**src/rtl/ddr_xfer_sched_pkg.sv**
```systemverilog
// Shared definitions for the DDR transfer scheduler: descriptor field layout,
// FSM state encoding and burst geometry.
package ddr_xfer_sched_pkg;

  localparam int ADDR_LSB        = 0;
  localparam int ADDR_W          = 32;
  localparam int NLAST_LSB       = 32;
  localparam int NLAST_W         = 7;
  localparam int NBURSTS_LSB     = 39;
  localparam int NBURSTS_W       = 18;
  localparam int BYTES_PER_BURST = 128;

  typedef enum logic [2:0] {
    ST_IDLE   = 3'd0,
    ST_LATCH  = 3'd1,
    ST_SETTLE = 3'd2,
    ST_INCR   = 3'd3,
    ST_ISSUE  = 3'd4,
    ST_WAIT   = 3'd5,
    ST_FIN    = 3'd6
  } state_t;

  function automatic logic [NBURSTS_W-1:0] cfg_nbursts(input logic [63:0] cfg);
    return cfg[NBURSTS_LSB +: NBURSTS_W];
  endfunction

endpackage

```
**src/rtl/ddr_xfer_sched_rr_arbiter.sv**
```systemverilog
// Combinational round-robin pick: first set request at or after ptr, wrapping.
// The pointer itself is owned and registered by the parent.
module rr_arbiter #(
  parameter int N     = 4,
  parameter int PTR_W = (N > 1) ? $clog2(N) : 1
) (
  input  logic [N-1:0]     req,
  input  logic [PTR_W-1:0] ptr,
  output logic [N-1:0]     grant,
  output logic             valid
);

  localparam logic [PTR_W:0] N_V = (PTR_W+1)'(N);

  logic [PTR_W:0]   sum;
  logic [PTR_W-1:0] idx;

  always_comb begin
    grant = '0;
    valid = 1'b0;
    sum   = '0;
    idx   = '0;
    for (int k = 0; k < N; k++) begin
      sum = {1'b0, ptr} + (PTR_W+1)'(k);
      if (sum >= N_V) sum = sum - N_V;
      idx = sum[PTR_W-1:0];
      if (!valid && req[idx]) begin
        grant[idx] = 1'b1;
        valid      = 1'b1;
      end
    end
  end

endmodule

```
**src/rtl/ddr_xfer_sched.sv**
```systemverilog
// Round-robin owner of one DDR address generator + burst mover: latches the
// granted descriptor, steps it chunk by chunk and reports completion.
module ddr_xfer_sched
  import ddr_xfer_sched_pkg::*;
#(
  parameter int N_REQ       = 4,
  parameter int UNIT_BURSTS = 128,
  parameter int CFG_W       = 64,
  parameter int CNT_W       = 16
) (
  input  logic                   clk,
  input  logic                   rst,
  input  logic [N_REQ-1:0]       req_valid,
  input  logic [N_REQ*CFG_W-1:0] req_cfg,
  output logic [N_REQ-1:0]       req_grant,
  output logic [N_REQ-1:0]       req_done,
  output logic [CFG_W-1:0]       ag_cfg,
  output logic                   ag_latch_en,
  output logic                   ag_incr_en,
  input  logic [31:0]            ag_addr,
  input  logic [31:0]            ag_nbursts,
  input  logic                   ag_pending,
  input  logic                   ag_done,
  output logic                   cmd_valid,
  input  logic                   cmd_ready,
  output logic [31:0]            cmd_addr,
  output logic [31:0]            cmd_nbursts,
  input  logic                   cmd_done,
  output logic                   busy,
  output logic [CNT_W-1:0]       chunk_cnt,
  output state_t                 dbg_state
);

  localparam int PTR_W = (N_REQ > 1) ? $clog2(N_REQ) : 1;

  state_t           state, state_nxt;
  logic [PTR_W-1:0] rr_ptr, owner_idx, arb_idx;
  logic [N_REQ-1:0] arb_grant;
  logic             arb_valid;
  logic [CFG_W-1:0] cfg_sel;
  logic             done_seen;
  logic             cmd_hs;

  // cmd channel: payload is stable while cmd_valid is high; a transfer happens
  // on any cycle with cmd_valid && cmd_ready, after which cmd_valid drops.
  assign cmd_hs = cmd_valid & cmd_ready;

  rr_arbiter #(.N(N_REQ), .PTR_W(PTR_W)) u_arb (
    .req   (req_valid),
    .ptr   (rr_ptr),
    .grant (arb_grant),
    .valid (arb_valid)
  );

  always_comb begin
    arb_idx = '0;
    cfg_sel = '0;
    for (int i = 0; i < N_REQ; i++) begin
      if (arb_grant[i]) begin
        arb_idx = PTR_W'(i);
        cfg_sel = req_cfg[i*CFG_W +: CFG_W];
      end
    end
  end

  always_ff @(posedge clk) begin
    if (rst) state <= ST_IDLE;
    else     state <= state_nxt;
  end

  always_comb begin
    state_nxt = state;
    case (state)
      ST_IDLE:   if (arb_valid) state_nxt = ST_LATCH;
      ST_LATCH:  state_nxt = ST_SETTLE;
      ST_SETTLE: state_nxt = ag_done ? ST_FIN : ST_INCR;
      ST_INCR:   state_nxt = ST_ISSUE;
      ST_ISSUE:  if (cmd_hs) state_nxt = ST_WAIT;
      ST_WAIT:   if (done_seen && !ag_pending) state_nxt = ag_done ? ST_FIN : ST_INCR;
      ST_FIN:    state_nxt = ST_IDLE;
      default:   state_nxt = ST_IDLE;
    endcase
  end

  always_comb begin
    ag_latch_en = 1'b0;
    ag_incr_en  = 1'b0;
    req_done    = '0;
    case (state)
      ST_LATCH: ag_latch_en = 1'b1;
      ST_INCR:  ag_incr_en  = 1'b1;
      ST_FIN:   req_done    = req_grant;
      default:  ;
    endcase
  end

  assign busy      = (state != ST_IDLE);
  assign dbg_state = state;

  always_ff @(posedge clk) begin
    if (rst) begin
      req_grant <= '0;
      owner_idx <= '0;
      ag_cfg    <= '0;
      rr_ptr    <= '0;
    end else if (state == ST_IDLE && arb_valid) begin
      req_grant <= arb_grant;
      owner_idx <= arb_idx;
      ag_cfg    <= cfg_sel;
    end else if (state == ST_FIN) begin
      req_grant <= '0;
      rr_ptr    <= (owner_idx == PTR_W'(N_REQ-1)) ? '0 : owner_idx + PTR_W'(1);
    end
  end

  // Payload is captured in the first ISSUE cycle, when the generator has
  // settled on the chunk stepped by the preceding INCR.
  always_ff @(posedge clk) begin
    if (rst) begin
      cmd_valid   <= 1'b0;
      cmd_addr    <= '0;
      cmd_nbursts <= '0;
    end else if (state == ST_ISSUE) begin
      if (!cmd_valid) begin
        cmd_valid   <= 1'b1;
        cmd_addr    <= ag_addr;
        cmd_nbursts <= ag_nbursts;
      end else if (cmd_ready) begin
        cmd_valid <= 1'b0;
      end
    end
  end

  always_ff @(posedge clk) begin
    if (rst)
      chunk_cnt <= '0;
    else if ((state == ST_IDLE && arb_valid) || state == ST_LATCH)
      chunk_cnt <= '0;
    else if (cmd_hs && chunk_cnt != '1)
      chunk_cnt <= chunk_cnt + CNT_W'(1);
  end

  // A cmd_done coinciding with the handshake must not be lost.
  always_ff @(posedge clk) begin
    if (rst)
      done_seen <= 1'b0;
    else if (state == ST_ISSUE)
      done_seen <= cmd_hs & cmd_done;
    else if (state == ST_WAIT)
      done_seen <= (state_nxt == ST_WAIT) ? (done_seen | cmd_done) : 1'b0;
    else
      done_seen <= 1'b0;
  end

  a_chunk_size: assert property (@(posedge clk) disable iff (rst)
    cmd_valid |-> (cmd_nbursts <= 32'(UNIT_BURSTS)));

  a_zero_desc: assert property (@(posedge clk) disable iff (rst)
    (state == ST_SETTLE) |-> (ag_done == (cfg_nbursts(64'(ag_cfg)) == '0)));

endmodule

```
**config.mk**
```make
export PLATFORM = ihp-sg13g2
export DESIGN_NAME = ddr_xfer_sched
export DESIGN_NICKNAME = d
export VERILOG_FILES = /design/src/rtl/ddr_xfer_sched_pkg.sv /design/src/rtl/ddr_xfer_sched_rr_arbiter.sv /design/src/rtl/ddr_xfer_sched.sv
export SDC_FILE = /design/constraint.sdc
export NUM_CORES = 1
export LEC_CHECK = 0
export ABC_CLOCK_PERIOD_IN_PS = 2700
export BUFFER_PORTS_ARGS = -buffer_cell sg13g2_buf_2
export CORE_MARGIN = 20
export CORE_UTILIZATION = 51
export CTS_BUF_LIST = sg13g2_buf_4
export DETAILED_ROUTE_END_ITERATION = 10
export PLACE_DENSITY = 0.89
export RECOVER_POWER = 25
export SLEW_MARGIN = 20
export SYNTH_ARGS = -nofsm -noshare
export SYNTH_HDL_FRONTEND = slang
export SYNTH_SLANG_ARGS = --single-unit
```
**constraint.sdc**
```tcl
create_clock -name clk -period 2.7 [get_ports clk]
set_input_delay 0.27 -clock clk [delete_from_list [all_inputs] [get_ports clk]]
set_output_delay 0.27 -clock clk [all_outputs]
set_load 0.05 [all_outputs]
```
After elaboration in Yosys (flattened, before gate mapping)
Cells that the tools add are included.
{"block": "word_totals", "reg_bits": 157, "latchBits": 0, "mem_bits_rw": 0, "romBits": 0, "in_bits": 330, "out_inout_bits": 159, "elab_cells": 120, "n_memories": 0}
{"block": "op_classes", "n_addsub": 9, "n_mul": 0, "div_mod_pow": 0, "order_cmp": 12, "n_eq_ne": 9, "n_shift": 0, "mux": 51, "bitwise": 8, "n_reduce_logical": 21}
{"operator": "64-bit two-way mux", "n": 4}
{"operator": "4-bit two-way mux", "n": 7}
{"operator": "1-bit two-way mux", "n": 20}
{"operator": "3-bit case mux with 6 select lines", "n": 1}
{"operator": "16-bit by 1-bit adder with 16-bit output (second input constant)", "n": 1}
{"operator": "16-bit inequality test (second input constant)", "n": 1}
{"operator": "2-bit two-way mux", "n": 7}
{"operator": "3-bit == test (second input constant)", "n": 4}
{"operator": "2-bit by 3-bit < comparator with 1-bit output (second input constant)", "n": 4}
{"operator": "3-bit two-way mux", "n": 4}
{"operator": "4-bit bitwise OR", "n": 3}
{"operator": "1-bit logical AND", "n": 10}
{"operator": "3-bit >= comparator (second input constant)", "n": 3}
{"operator": "1-bit binary-select mux with 2-bit select", "n": 4}
{"operator": "1-bit demux with 2-bit select", "n": 4}
{"operator": "2-bit by 1-bit >= comparator with 1-bit output (second input constant)", "n": 4}
{"operator": "2-bit by 1-bit subtractor with 2-bit output (second input constant)", "n": 4}
{"operator": "2-bit by 2-bit adder with 3-bit output (second input constant)", "n": 2}
{"operator": "3-bit by 2-bit == test with 1-bit output (second input constant)", "n": 2}
{"operator": "1-bit zero test", "n": 4}
{"operator": "2-bit AND reduction", "n": 2}
{"operator": "2-bit by 1-bit adder with 3-bit output (second input constant)", "n": 1}
{"operator": "3-bit by 1-bit == test with 1-bit output (second input constant)", "n": 1}
{"operator": "2-bit by 3-bit >= comparator with 1-bit output (second input constant)", "n": 1}
{"operator": "other kinds (10)", "n": 12}

Depth between registers and ports, before layout
Gate-level depths: netlist of the first run.
{"block": "depth", "depth_word": 20, "depth_mapped": 9, "ltp_nobuf": 5}

Modules after synthesis
A second synthesis of the first run with hierarchy kept.
{"block": "unflattened", "cells_unflattened": 1012, "hier_area_um2": 15979.4}
{"module": "ddr_xfer_sched", "n_inst": 1, "cells_per_inst": 990, "area_each_um2": 15774.4, "seq_area_each_um2": 7691.2}
{"module": "rr_arbiter", "n_inst": 1, "cells_per_inst": 22, "area_each_um2": 205.0, "seq_area_each_um2": 0.0}

Worst setup path before layout of the first run
No wires, ideal clock.
{"block": "synth_timing", "kind": "register to output", "startpoint": "register state[0] (netlist: dbg_state[0])", "endpoint": "output ag_latch_en", "arrival_ns": 1.148, "required_ns": 2.430, "slack_ns": 1.282, "stages_incl_launch_ff": 4, "path_buffers": 1, "path_cell_list": "dfrbpq_1 buf_1 inv_1 nor3_1"}
{"block": "synth_between", "elab_chain_len": 2}
{"element": "start, declared", "line": "ddr_xfer_sched.sv:36", "rtl": "state_t state, state_nxt;"}
{"element": "start signal, assigned", "line": "ddr_xfer_sched.sv:68", "rtl": "else state <= state_nxt;"}
{"element": "3-bit by 1-bit == test with 1-bit output", "line": "ddr_xfer_sched.sv:89", "rtl": "case (state)"}
{"element": "1-bit two-way mux", "line": "ddr_xfer_sched.sv:89"}
{"element": "end, declared", "line": "ddr_xfer_sched.sv:18", "rtl": "output logic ag_latch_en,"}
Every way passes these cells.

Worst setup path in the final report of the first run
{"block": "layout_timing", "startpoint": "register rr_ptr[1]", "endpoint": "register ag_cfg[30]"}
{"block": "layout_between", "elab_chain_len": 18, "word_cells_on_any_way": 65, "classes_between": "add/sub: 7; order compare: 12; mux: 32; bitwise: 3; reduce/logical: 11"}
{"element": "start, declared", "line": "ddr_xfer_sched.sv:37", "rtl": "logic [PTR_W-1:0] rr_ptr, owner_idx, arb_idx;"}
{"element": "start signal, assigned", "line": "ddr_xfer_sched.sv:112", "rtl": "rr_ptr <= (owner_idx == PTR_W'(N_REQ-1)) ? '0 : owner_idx + PTR_W'(1);"}
{"element": "branches (longest 18 deep; another with 2-bit by 1-bit adder with 3-bit output)"}
{"element": "end signal, assigned", "line": "ddr_xfer_sched.sv:109", "rtl": "ag_cfg <= cfg_sel;"}
{"element": "end, declared", "line": "ddr_xfer_sched.sv:17", "rtl": "output logic [CFG_W-1:0] ag_cfg,"}
Parallel ways; which one is timed is not known. The select of a mux whose other input is x is not followed.
A chain may end at the register's enable or synchronous reset.

==> flow_summary.rst, run 1 <==
.. list-table::
   :header-rows: 1

   * - Metric
     - Value
   * - Number of design rule violations left after detail routing
     - 0
   * - Sequential fraction of design power
     - ~53%
   * - Worst Hold Path Cells
     - 3
   * - Root buf cell
     - buf_4
   * - Area added between synthesis and finish
     - 42.3%
   * - PortBufs
     - about 500
   * - Final-report hold violation count
     - 0
   * - Routed via count
     - a little over 9000
   * - Library cells used by synthesis
     - 33
   * - Outcome
     - complete, but fails checks
   * - Number of violations reported at the end of detailed-routing iteration 0
     - ~740
   * - Worst-case clock buffer depth
     - 3
   * - Metal3 wire len
     - about 23 mm
   * - Total length of routed Metal4 wires
     - 2.54 mm
   * - Number of antenna violations at the first check in global routing
     - 0
   * - Ant diodes
     - 0
   * - Clock input transition at the sequential cells of the worst setup and hold paths
     - ~40 ps
   * - Worst Hold Launch
     - ag_addr[29]
   * - Top post-synthesis cells by area
     - dfrbpq_1 (53%), a221oi_1 (13%), nand2_1 (7.1%)
   * - Global-route wire length before repair
     - 71.9 mm
   * - Via/cell ratio
     - between 5 and 6
   * - Number of standard-cell rows in the floorplan
     - 43
   * - Relative contribution of the clock network to total power
     - 17.4%
   * - Nets
     - 1912
   * - Worst clock skew
     - about 16 ps
   * - Commonest cells after routing, fill and taps aside
     - buf_2 (419), buf_1 (186), dfrbpq_1 (157), tiehi (157), nand2_1 (143)
   * - Crit Reg-Reg Endpoint
     - ag_cfg[30]
   * - Core Footprint
     - between 20000 and 30000 um2
   * - Final-layout worst hold slack
     - between 40 and 50 ps
   * - Worst Reg-to-Reg Cells
     - 7
   * - Width of the die
     - between 200 and 250 um
   * - Gate count of the mapped netlist
     - between 800 and 900
   * - Worst supply voltage drop on vdd
     - around 5.0 mV
   * - Total wire length
     - ~50 mm
   * - Startpoint kind of the worst setup timing path
     - flop
   * - Yosys warning total
     - 1
   * - Vias in the first global route
     - 9199
   * - Mean routed wirelength per cell
     - 31.4 um
   * - Failing checks
     - max-fanout violations
   * - Area of the mapped netlist
     - approximately 15000 um2
   * - Kind of cell adding the most delay to the critical path
     - compound AO/OA/AOI/OAI gates
   * - Terminating pin of the worst hold path
     - cmd_addr[29]
   * - Number of failing setup endpoints in the final timing report
     - 0
   * - Share of synthesized area occupied by flip-flops and latches
     - between 50% and 60%
   * - Final Max Tran Viols
     - 0
   * - Summed negative setup slack over all endpoints
     - 0 ps
   * - F_max
     - about 570 MHz
   * - WP data arrival
     - approximately 2000 ps
   * - Floorplan die height
     - ~210 um
   * - Critical path class
     - reg2reg
   * - Tap cells
     - 0
   * - Nature of the critical path endpoint
     - flop
   * - Total leakage power
     - around 0.54 uW
   * - Cell internal pwr
     - roughly 5000 uW
   * - Relative max-transition margin
     - roughly 78%
   * - Number of max-fanout violations in the final report
     - 1
   * - Crit-path most repeated cell
     - a221oi_1
   * - Starting density of the core
     - between 50% and 60%
   * - Fraction of layout cells with a size suffix above 1
     - 29.9%
   * - Die Outline Area
     - around 44000 um2
   * - Req. time, crit path
     - slightly below 3000 ps
   * - GPL Wtd Cong
     - roughly 0.68
   * - Max capacitance violation total
     - 0
   * - Sink Count
     - approximately 160
   * - Clock latency at the later pin of the worst-skew pair
     - approximately 400 ps
   * - Switching part of the total
     - between 30% and 40%
   * - CP max stage delay
     - 450 ps
   * - Most frequent standard cell in the layout excluding fill and tap cells
     - buf_2
   * - Post-Synthesis Mean Instance Area
     - about 17 um2
   * - TritonCTS clock tree
     - built
   * - # Post-CTS Setup Buffers
     - 0
   * - RSZ-0062 raised after global routing
     - no
   * - Gr usage total
     - between 10% and 20%
   * - Slowest stage cell on the critical path
     - a221oi_1
   * - Min cycle time layout
     - 1760 ps
   * - Minimum setup slack among reg-to-reg paths
     - around 940 ps
   * - Chain of cells forming the critical path
     - inv_1 > a21o_1 > a221oi_1 > buf_2 > buf_1 > a221oi_1 > a221oi_1
   * - Crit path buffers/inverters
     - 3
   * - Worst Hold Class
     - in2reg
   * - Maximum fanout along the worst path
     - 8
   * - Metal2 routed wirelength after detailed routing
     - around 24 mm
   * - Startpoint of the worst-slack reg-to-reg timing path
     - rr_ptr[1]
   * - H-tree depth
     - 5
   * - Number of flip-flops and latches in the synthesized netlist
     - approximately 160
   * - Switching power total
     - ~2300 uW
   * - Antenna violation net count after detailed routing
     - 0
   * - Biggest area consumer among synthesized cells
     - dfrbpq_1
   * - Post-cts sizing count
     - 0
   * - Number of detailed-routing iterations run before antenna repair
     - 5
   * - Share of the clock period used by the worst path after layout
     - between 60% and 70%
   * - Top cell type's share of synthesized area
     - between 50% and 60%
   * - Total power divided by cell area
     - around 350 nW/um2
   * - Number of top-level pins
     - 489
   * - Number of buffers inserted during clock tree synthesis
     - 49
   * - Largest net degree at the start of global routing
     - 17
   * - DPL Wire Length
     - ~42 mm
   * - Measured slew at the worst slew-check pin
     - roughly 550 ps
   * - Global-route congestion overflow total
     - 0
   * - Combinational share of power
     - about 30%
-- repair_timing --
| action | CTS | global route |
|---|---|---|
| hold buffers | 0 | 2 |
| hold endpoints to repair | 0 | 2 |
| endpoints found under the setup margin | 0 | 0 |
-- flip-flops by register name, indices dropped and copies added (netlist names), 2 cells and up --
name	count
cmd_nbursts	32
dbg_state	3
ag_cfg	64
owner_idx	2
rr_ptr	2
cmd_addr	32
req_grant	4
chunk_cnt	16
-- synth_stat cells --
library cell and number:
dfrbpq_1 157, and2_1 6, xor2_1 5, and3_2 1, xnor2_1 5, a21oi_1 80, nand3b_1 1, buf_8 11
and3_1 4, nand2b_1 7, nor4_2 1, tiehi 1, mux2_1 2, or3_1 1, nor4_1 3, nor3_1 15
a21o_1 3, inv_1 73, nand3_1 9, nand4_1 6, nand2_1 143, nor2b_1 7, buf_4 4, nor2_1 30
a22oi_1 65, a21oi_2 1, nand2_2 1, and4_1 1, buf_1 27, o21ai_1 6, buf_2 44, a221oi_1 130
or2_1 3
-- through the flow --
stage / total power (uW) / worst slack, ps / util [%] / cells / area, um2
after CTS: 7290 / 881 / 75.9 / 1581 / 20800
after floorplan: 5250 / 1280 / - / 1009 / 15700
after global routing: 7530 / 745 / 75.5 / 1583 / 20700
after global placement: 5980 / 857 / 73.2 / 1529 / 20100
final: 7260 / 940 / 75.5 / 1583 / 20700
after detailed placement: 6050 / 796 / 73.2 / 1529 / 20100
-- worst max-delay path by stage --
| stage | start | to | slack (ps) | depth (start not counted) |
|---|---|---|---|---|
| 2_1_floorplan | dbg_state[0] | ag_latch_en | 1280 | 3 |
| 3_3_place_gp | req_valid[3] | ag_cfg[60] | 860 | 7 |
| 3_5_place_dp | req_valid[3] | ag_cfg[60] | 800 | 7 |
| 4_1_cts | rr_ptr[1] | ag_cfg[30] | 880 | 7 |
| 5_1_grt | rr_ptr[1] | ag_cfg[30] | 740 | 7 |
| 6_report | rr_ptr[1] | ag_cfg[30] | 940 | 7 |
-- cell families after synthesis --
kind of cell    Yosys count  share of synthesized area (%)
mux                       2                          0.250
flops                   157                           52.9
buf+inv                 159                           9.02
other cells               1                         0.0499
xor+xnor                 10                          0.999
compound gates          285                           23.6
simple gates            239                           13.2
-- per-layer routing --
metal,up-vias,track usage (%),part of all wire [%]
Metal5,-,0.0473,0.13
Metal4,8,0.524,5.1
Metal3,392,24.0,46
Metal2,4324,35.5,48
Metal1,4555,-,-
-- power groups by stage --
stage / Sequential, uW / Combinational [uW] / Clock, uW
2_1_floorplan: 4460 / 790 / 0
3_3_place_gp: 3850 / 2130 / 0
3_5_place_dp: 3870 / 2190 / 0
4_1_cts: 3830 / 2190 / 1270
5_1_grt: 3850 / 2310 / 1370
6_report: 3830 / 2160 / 1260
-- final cells by class --
| class | instances | area (um2) |
|---|---|---|
| flip-flops and latches | 157 | 7690 |
| clock inverters | 3 | 16.3 |
| tie cells | 157 | 1140 |
| inverters | 73 | 397 |
| fillers | 1264 | 6710 |
| multi-input cells | 536 | 5520 |
| clock buffers | 49 | 711 |
| repair buffers | 608 | 5200 |
-- worst reg2reg max path, stage by stage, from the launching register on --
cell      delay [ps]
dfrbpq_1         270
inv_1             90
a21o_1           120
a221oi_1         450
buf_2            260
buf_1            170
a221oi_1         110
a221oi_1         160
(Power assumes the default switching activity.)
==> run 2, diff against run 1 <==
- ABC_AREA: default -> 1
- ABC_CLOCK_PERIOD_IN_PS: 2700 -> 1800
- CORE_UTILIZATION: 51 -> 49
- PLACE_DENSITY: 0.89 -> 0.84
- clock period: 2.7 -> 1.8 ns (I/O delays scaled with it)
==> flow_summary.rst, run 2 <==
.. list-table::
   :header-rows: 1

   * - Metric
     - Value
   * - WP data arrival
     - 2060 ps (was 2010 ps)
   * - Req. time, crit path
     - 2070 ps (was 2950 ps)
   * - Core Footprint
     - 32200 um2 (was 27400 um2)
   * - Critical path class
     - reg2reg (unchanged)
   * - Worst Hold Launch
     - req_cfg[58] (was ag_addr[29])
   * - Share of the synthesized area in compound gates (AO/OA/AOI/OAI)
     - 18.6% (was 23.6%)
   * - CP max stage delay
     - 240 ps (was 450 ps)
   * - Startpoint kind of the worst setup timing path
     - flop (unchanged)
   * - PortBufs
     - 488 (unchanged)
   * - Final Max Tran Viols
     - 0 (unchanged)
   * - Regs by FF count
     - ag_cfg (64), cmd_addr (32), cmd_nbursts (32) (unchanged)
   * - Chain of cells forming the critical path
     - buf_8 > nor2_2 > nor2_2 > o21ai_1 > nor2b_2 > nand2_2 > nor2_2 > nand2_2 > nand3_1 > buf_4 > buf_16 > buf_8 > nand2_1 > nand3_1 > nor2b_1 > nor2_1 (was inv_1 > a21o_1 > a221oi_1 > buf_2 > buf_1 > a221oi_1 > a221oi_1)
   * - Top cell type's share of synthesized area
     - 47.4% (was 52.9%)
   * - GPL Wtd Cong
     - 0.657 (was 0.678)
   * - Yosys warning total
     - 1 (unchanged)
   * - Most used standard cell by instance count after synthesis
     - nand2_1 (was dfrbpq_1)
   * - Outcome
     - complete, but fails checks (unchanged)
   * - Failing checks
     - max-fanout violations (unchanged)
   * - Worst Reg-to-Reg Cells
     - 16 (was 7)
   * - H-tree depth
     - 5 (unchanged)
   * - Number of failing setup endpoints in the final timing report
     - 0 (unchanged)
   * - Kind of cell adding the most delay to the critical path
     - simple AND/OR/NAND/NOR gates (was compound AO/OA/AOI/OAI gates)
   * - Minimum setup slack among reg-to-reg paths
     - 8 ps (was 940 ps)
   * - Global-route wire length before repair
     - 79.4 mm (was 71.9 mm)
   * - Flip-flop count of the largest register, all copies and words added
     - 64 (unchanged)
   * - Total wire length
     - 56.0 mm (was 49.6 mm)
   * - Maximum fanout along the worst path
     - 8 (unchanged)
   * - Worst Hold Path Cells
     - 3 (unchanged)
   * - Floorplan die height
     - 222 um (was 209 um)
   * - Final-report hold violation count
     - 0 (unchanged)
   * - Multiplexer fraction of the synthesized cell area
     - 0% (was 0.250%)
   * - Xor and xnor fraction of the mapped netlist area
     - 0.536% (was 0.999%)
   * - Nets
     - 2316 (was 1912)
   * - Clock latency at the later pin of the worst-skew pair
     - 390 ps (was 400 ps)
   * - Startpoint of the worst-slack reg-to-reg timing path
     - rr_ptr[0] (was rr_ptr[1])
   * - Routed via count
     - 10900 (was 9279)
   * - Number of buffers inserted during clock tree synthesis
     - 49 (unchanged)
   * - Die Outline Area
     - 49300 um2 (was 43600 um2)
   * - Width of the die
     - 222 um (was 209 um)
   * - Number of flip-flops and latches in the synthesized netlist
     - 157 (unchanged)
   * - Starting density of the core
     - 50.4% (was 53.1%)
   * - Share of synthesized area occupied by flip-flops and latches
     - 47.4% (was 52.9%)
   * - Gr usage total
     - 14.4% (was 14.7%)
   * - Number of max-fanout violations in the final report
     - 1 (unchanged)
   * - Post-Synthesis Mean Instance Area
     - 14.0 um2 (was 17.0 um2)
   * - Number of antenna violations at the first check in global routing
     - 0 (unchanged)
   * - Vias in the first global route
     - 10800 (was 9199)
   * - Number of design rule violations left after detail routing
     - 0 (unchanged)
   * - Root buf cell
     - buf_4 (unchanged)
   * - Crit path buffers/inverters
     - 4 (was 3)
   * - Nature of the critical path endpoint
     - flop (unchanged)
   * - Total length of routed Metal4 wires
     - 3.56 mm (was 2.54 mm)
   * - Number of top-level pins
     - 489 (unchanged)
   * - Area of placed instances
     - 21800 um2 (was 20100 um2)
   * - Max capacitance violation total
     - 0 (unchanged)
   * - F_max
     - 558 MHz (was 568 MHz)
   * - Number of violations reported at the end of detailed-routing iteration 0
     - 543 (was 739)
   * - Largest net degree at the start of global routing
     - 17 (unchanged)
   * - Worst-case clock buffer depth
     - 3 (unchanged)
   * - Summed area of non-filler cells in the final layout
     - 24000 um2 (was 20700 um2)
   * - Total power divided by cell area
     - 597 nW/um2 (was 351 nW/um2)
   * - Measured slew at the worst slew-check pin
     - 278 ps (was 553 ps)
   * - Number of gates on the worst path with buffers counted
     - 16 (was 7)
   * - Layout filler cell count
     - 1491 (was 1264)
   * - Clock input transition at the sequential cells of the worst setup and hold paths
     - 40 ps (about the same)
   * - Area of the mapped netlist
     - 16200 um2 (was 14500 um2)
   * - Gate count of the mapped netlist
     - 1161 (was 853)
   * - # placed instances
     - 1852 (was 1529)
   * - Worst supply voltage drop on vdd
     - 7.39 mV (was 5.05 mV)
   * - Min cycle time layout
     - 1790 ps (was 1760 ps)
   * - Metal2 routed wirelength after detailed routing
     - 26.1 mm (was 24.0 mm)
   * - Commonest cells after routing, fill and taps aside
     - buf_2 (450), nand2_1 (268), a21oi_1 (184) (was buf_2 (419), buf_1 (186), dfrbpq_1 (157), tiehi (157), nand2_1 (143))
   * - Top post-synthesis cells by area
     - dfrbpq_1 (47%), nand2_1 (12%), a21oi_1 (10%) (was dfrbpq_1 (53%), a221oi_1 (13%), nand2_1 (7.1%))
   * - Sink Count
     - 157 (unchanged)
   * - Summed negative setup slack over all endpoints
     - 0 ps (unchanged)
   * - TritonCTS clock tree
     - built (unchanged)
   * - Via/cell ratio
     - 5.51 (was 5.86)
   * - Biggest area consumer among synthesized cells
     - dfrbpq_1 (unchanged)
   * - Metal3 wire len
     - 26.2 mm (was 23.0 mm)
   * - Mean routed wirelength per cell
     - 28.2 um (was 31.4 um)
   * - Number of standard-cell rows in the floorplan
     - 47 (was 43)
   * - RSZ-0062 raised after global routing
     - yes (was no)
   * - Register containing the most flip-flops in the final layout
     - ag_cfg (unchanged)
   * - Ant diodes
     - 0 (unchanged)
   * - Slowest stage cell on the critical path
     - dfrbpq_2 (was a221oi_1)
   * - Ys flop type
     - dfrbpq_1 (unchanged)
   * - Ranking of synthesized cells by instance count
     - nand2_1 (273), a21oi_1 (185), dfrbpq_1 (157) (was dfrbpq_1 (157), nand2_1 (143), a221oi_1 (130))
   * - Area fraction in and, or, nand and nor cells after synthesis
     - 24.0% (was 13.2%)
   * - Largest family of logic cells by synthesized area
     - simple AND/OR/NAND/NOR gates (was compound AO/OA/AOI/OAI gates)
   * - Final-layout worst hold slack
     - 19.7 ps (was 42.8 ps)
   * - Most frequent standard cell in the layout excluding fill and tap cells
     - buf_2 (unchanged)
   * - Worst clock skew
     - 13.5 ps (was 15.8 ps)
   * - Worst Hold Class
     - in2reg (unchanged)
   * - Relative max-transition margin
     - 88.9% (was 78.0%)
   * - Crit Reg-Reg Endpoint
     - ag_cfg[7] (was ag_cfg[30])
   * - Area added between synthesis and finish
     - 47.5% (was 42.3%)
   * - Terminating pin of the worst hold path
     - ag_cfg[58] (was cmd_addr[29])
   * - Total leakage power
     - 0.688 uW (was 0.539 uW)
   * - Fraction of layout cells with a size suffix above 1
     - 28.0% (was 29.9%)
   * - Global-route congestion overflow total
     - 0 (unchanged)
   * - DPL Wire Length
     - 42.5 mm (was 42.4 mm)
   * - Number of detailed-routing iterations run before antenna repair
     - 5 (unchanged)
   * - Library cells used by synthesis
     - 30 (was 33)
   * - Tap cells
     - 0 (unchanged)
   * - Share of the clock period used by the worst path after layout
     - 99.5% (was 65.2%)
   * - Number of cells in the finished layout apart from fillers
     - 1987 (was 1583)
   * - Post-layout power
     - 14300 uW (was 7260 uW)
   * - Antenna violation net count after detailed routing
     - 0 (unchanged)
   * - Crit-path most repeated cell
     - nor2_2 (was a221oi_1)
==> run 2: worst max path at each step <==
stage                  from      endpoint  slack, ps
2_1_floorplan  chunk_cnt[0]  chunk_cnt[9]        150
3_3_place_gp      rr_ptr[0]     ag_cfg[4]         40
3_5_place_dp      rr_ptr[0]    ag_cfg[16]        -60
4_1_cts           rr_ptr[0]    ag_cfg[12]          2
5_1_grt           rr_ptr[0]     ag_cfg[4]        -70
6_report          rr_ptr[0]     ag_cfg[7]          8
==> run 2: report_power, final <==
group | switching, uW | total, uW | internal [uW]
Sequential | 365 | 6410 | 6050
Clock | 911 | 1910 | 999
Combinational | 4010 | 5990 | 1980
==> run 2: kinds of logic (layout without fill, tap and decap cells) <==
group	Yosys count	count (layout)
compound gates	330	330
xor+xnor	6	6
buf+inv	179	849
flops	157	157
other cells	1	157
simple gates	488	488
==> run 2: routing by layer <==
layer | vias to the layer above | part of all wire [%] | track usage [%]
Metal5 | - | 0.20 | 0.0784
Metal4 | 8 | 6.4 | 0.675
Metal2 | 4971 | 47 | 33.7
Metal1 | 5384 | - | -
Metal3 | 580 | 47 | 24.1
==> run 2: through the flow <==
step | setup slack [ps] | util (%)
final | 8.17 | 74.3
after global placement | 35.4 | 67.8
after global routing | -73.8 | 74.3
after CTS | 2.10 | 73.0
after detailed placement | -55.8 | 67.8
after floorplan | 154 | -
==> run 2: layout make-up <==
class                      count  area [um2]  share of cell area (%)
clock buffer                  49         711                    2.97
clock inverter                 3        16.3                  0.0682
inverter                      97         543                    2.27
multi-input combinational    824        7040                    29.4
sequential                   157        7690                    32.1
tie                          157        1140                    4.76
timing repair buffer         700        6810                    28.4
==> run 2: worst reg2reg max path, delay by kind of cell, from the launching register on <==
| kind | cells | stage delay (ps) |
|---|---|---|
| compound gates | 1 | 200 |
| simple gates | 11 | 860 |
| flops | 1 | 240 |
| buf+inv | 4 | 380 |
==> run 2: timing repair <==
item	4_1_cts	5_1_grt
endpoints found under the hold margin	58	12
hold buffers	57	12
endpoints found under the setup margin	65	76
resized for setup	4	63
setup buffers	3	12
pin swaps	1	10
==> run 3, diff against run 2 <==
- ABC_AREA: 1 -> default
- CORE_UTILIZATION: 49 -> 48
==> flow_summary.rst, run 3 (synthesis gave the netlist of run 1 again) <==
.. list-table::
   :header-rows: 1

   * - Metric
     - Value
   * - Outcome
     - complete, but fails checks (unchanged)
   * - Failing checks
     - max-fanout violations (unchanged)
   * - Minimum setup slack among reg-to-reg paths
     - 100 ps (was 8 ps)
   * - Vias in the first global route
     - 9832 (was 10800)
   * - Number of max-fanout violations in the final report
     - 1 (unchanged)
   * - # placed instances
     - 1540 (was 1852)
   * - Metal3 wire len
     - 24.6 mm (was 26.2 mm)
   * - Worst supply voltage drop on vdd
     - 8.24 mV (was 7.39 mV)
   * - Most frequent standard cell in the layout excluding fill and tap cells
     - buf_2 (unchanged)
   * - Number of buffers inserted during clock tree synthesis
     - 49 (unchanged)
   * - Largest net degree at the start of global routing
     - 17 (unchanged)
   * - Cell internal pwr
     - 7650 uW (was 9030 uW)
   * - Floorplan die height
     - 214 um (was 222 um)
   * - Tap cells
     - 0 (unchanged)
   * - Regs by FF count
     - ag_cfg (64), cmd_addr (32), cmd_nbursts (32) (unchanged)
   * - Die Outline Area
     - 45800 um2 (was 49300 um2)
   * - Fraction of layout cells with a size suffix above 1
     - 28.7% (was 28.0%)
   * - F_max
     - 590 MHz (was 558 MHz)
   * - PnR worst setup slack
     - 105 ps (was 8.17 ps)
   * - Number of violations reported at the end of detailed-routing iteration 0
     - 1026 (was 543)
   * - Clock input transition at the sequential cells of the worst setup and hold paths
     - 40 ps (about the same)
   * - Measured slew at the worst slew-check pin
     - 427 ps (was 278 ps)
   * - Share of the clock period used by the worst path after layout
     - 94.2% (was 99.5%)
   * - Starting density of the core
     - 49.2% (was 50.4%)
   * - Core Footprint
     - 29600 um2 (was 32200 um2)
   * - Maximum fanout along the worst path
     - 8 (unchanged)
   * - Number of standard-cell rows in the floorplan
     - 45 (was 47)
   * - WP data arrival
     - 1940 ps (was 2060 ps)
   * - TritonCTS clock tree
     - built (unchanged)
   * - Post-layout power
     - 11200 uW (was 14300 uW)
   * - Ant diodes
     - 0 (unchanged)
   * - GPL Wtd Cong
     - 0.613 (was 0.657)
   * - Mean routed wirelength per cell
     - 34.1 um (was 28.2 um)
   * - Sink Count
     - 157 (unchanged)
   * - Number of failing setup endpoints in the final timing report
     - 0 (unchanged)
   * - Antenna violation net count after detailed routing
     - 0 (unchanged)
   * - Critical path class
     - reg2reg (unchanged)
   * - Clock latency at the later pin of the worst-skew pair
     - 400 ps (was 390 ps)
   * - Via/cell ratio
     - 6.19 (was 5.51)
   * - DPL Wire Length
     - 41.4 mm (was 42.5 mm)
   * - Gr usage total
     - 15.3% (was 14.4%)
   * - Startpoint kind of the worst setup timing path
     - flop (unchanged)
   * - Total leakage power
     - 0.608 uW (was 0.688 uW)
   * - Switching power total
     - 3530 uW (was 5280 uW)
   * - Number of detailed-routing iterations run before antenna repair
     - 5 (unchanged)
   * - Width of the die
     - 214 um (was 222 um)
   * - Root buf cell
     - buf_4 (unchanged)
   * - PortBufs
     - 488 (unchanged)
   * - Relative contribution of the clock network to total power
     - 17.5% (was 13.4%)
   * - Final Max Tran Viols
     - 0 (unchanged)
   * - Total length of routed Metal4 wires
     - 5.90 mm (was 3.56 mm)
   * - Final-layout worst hold slack
     - 15.8 ps (was 19.7 ps)
   * - Routed via count
     - 10500 (was 10900)
   * - Total power divided by cell area
     - 496 nW/um2 (was 597 nW/um2)
   * - Number of cells in the finished layout apart from fillers
     - 1700 (was 1987)
   * - Req. time, crit path
     - 2050 ps (was 2070 ps)
   * - Worst-case clock buffer depth
     - 3 (unchanged)
   * - Number of top-level pins
     - 489 (unchanged)
   * - Global-route wire length before repair
     - 77.9 mm (was 79.4 mm)
   * - Commonest cells after routing, fill and taps aside
     - buf_2 (428), buf_1 (183), dfrbpq_1 (157), tiehi (157), nand2_1 (143) (was buf_2 (450), nand2_1 (268), a21oi_1 (184))
   * - Number of antenna violations at the first check in global routing
     - 0 (unchanged)
   * - Metal2 routed wirelength after detailed routing
     - 27.5 mm (was 26.1 mm)
   * - Total wire length
     - 58.0 mm (was 56.0 mm)
   * - Relative max-transition margin
     - 83.0% (was 88.9%)
   * - Layout filler cell count
     - 1256 (was 1491)
   * - Nets
     - 2029 (was 2316)
   * - Placement Setup Slack
     - 255 ps (was -55.8 ps)
   * - H-tree depth
     - 5 (unchanged)
   * - Summed negative setup slack over all endpoints
     - 0 ps (unchanged)
   * - Nature of the critical path endpoint
     - flop (unchanged)
   * - Number of design rule violations left after detail routing
     - 0 (unchanged)
   * - Combinational share of power
     - 31.0% (was 41.8%)
   * - Global-route congestion overflow total
     - 0 (unchanged)
   * - Worst clock skew
     - 17.5 ps (was 13.5 ps)
   * - Final-report hold violation count
     - 0 (unchanged)
   * - Area added between synthesis and finish
     - 55.3% (was 47.5%)
   * - Min cycle time layout
     - 1700 ps (was 1790 ps)
   * - Sequential fraction of design power
     - 51.5% (was 44.8%)
   * - Register containing the most flip-flops in the final layout
     - ag_cfg (unchanged)
   * - Post-cts sizing count
     - 0 (was 4)
   * - Max capacitance violation total
     - 0 (unchanged)
   * - Flip-flop count of the largest register, all copies and words added
     - 64 (unchanged)
   * - Switching part of the total
     - 31.6% (was 36.9%)
   * - Worst Hold Class
     - in2reg (unchanged)
## run 3: cell count changes in the layout (fill, tap and decap cells not counted), moves of 24 or more
cell / change
nand2_1: -125
a21oi_1: -104
nand3_1: -43
nor2b_1: -65
a221oi_1: +129
a22oi_1: +64
nor2_1: -24
buf_1: +26
o21ai_1: -134
dlygate4sd3_1: +38
## run 3: critical path, stage by stage (launching register included)
cell and delay (ps):
dfrbpq_1 270, nand2_1 90, a21oi_1 90, nand2b_1 290, buf_4 220, a22oi_1 80, dlygate4sd3_1 400, a221oi_1 120
## run 3: worst paths after layout
check / start / to / depth (start not counted)
max: rr_ptr[1] / ag_cfg[9] / 7
min: req_cfg[1] / ag_cfg[1] / 3
max reg2reg: rr_ptr[1] / ag_cfg[9] / 7
min reg2reg: cmd_addr[8] / cmd_addr[8] / 2
## run 3: per-layer routing
metal   global-route usage [%]  vias up  part of all wire (%)
Metal5                       0        -                 0.033
Metal3                    22.7      774                    42
Metal2                    39.0     4952                    47
Metal4                    1.33        7                    10
Metal1                       -     4790                     -
## run 3: power groups by stage
stage,clock network (uW),registers [uW],logic (uW)
after global routing,2110,5790,3690
final,1960,5760,3470
after detailed placement,0,5800,3290
after CTS,1900,5750,3420
after global placement,0,5780,3240
after floorplan,0,6700,1180
## run 3: layout make-up
class	count	area (um2)	share of cell area, %
Sequential cell	157	7690	34.1
Timing Repair Buffer	725	7100	31.4
Multi-Input combinational cell	536	5520	24.5
Tie cell	157	1140	5.05
Clock buffer	49	711	3.15
Inverter	73	397	1.76
Clock inverter	3	16.3	0.0723
## run 3: metrics by stage
stage               utilization (%)  area (um2)
finish                         76.4       22600
global route                   76.4       22600
CTS                            75.6       22300
detailed placement             68.5       20200
global placement               68.5       20200
floorplan                         -       15700
## run 3: repair_timing
action                                  4_1_cts  5_1_grt
hold buffers                                 84       23
endpoints found under the setup margin        0        1
setup buffers                                 0        1
endpoints found under the hold margin        84       19
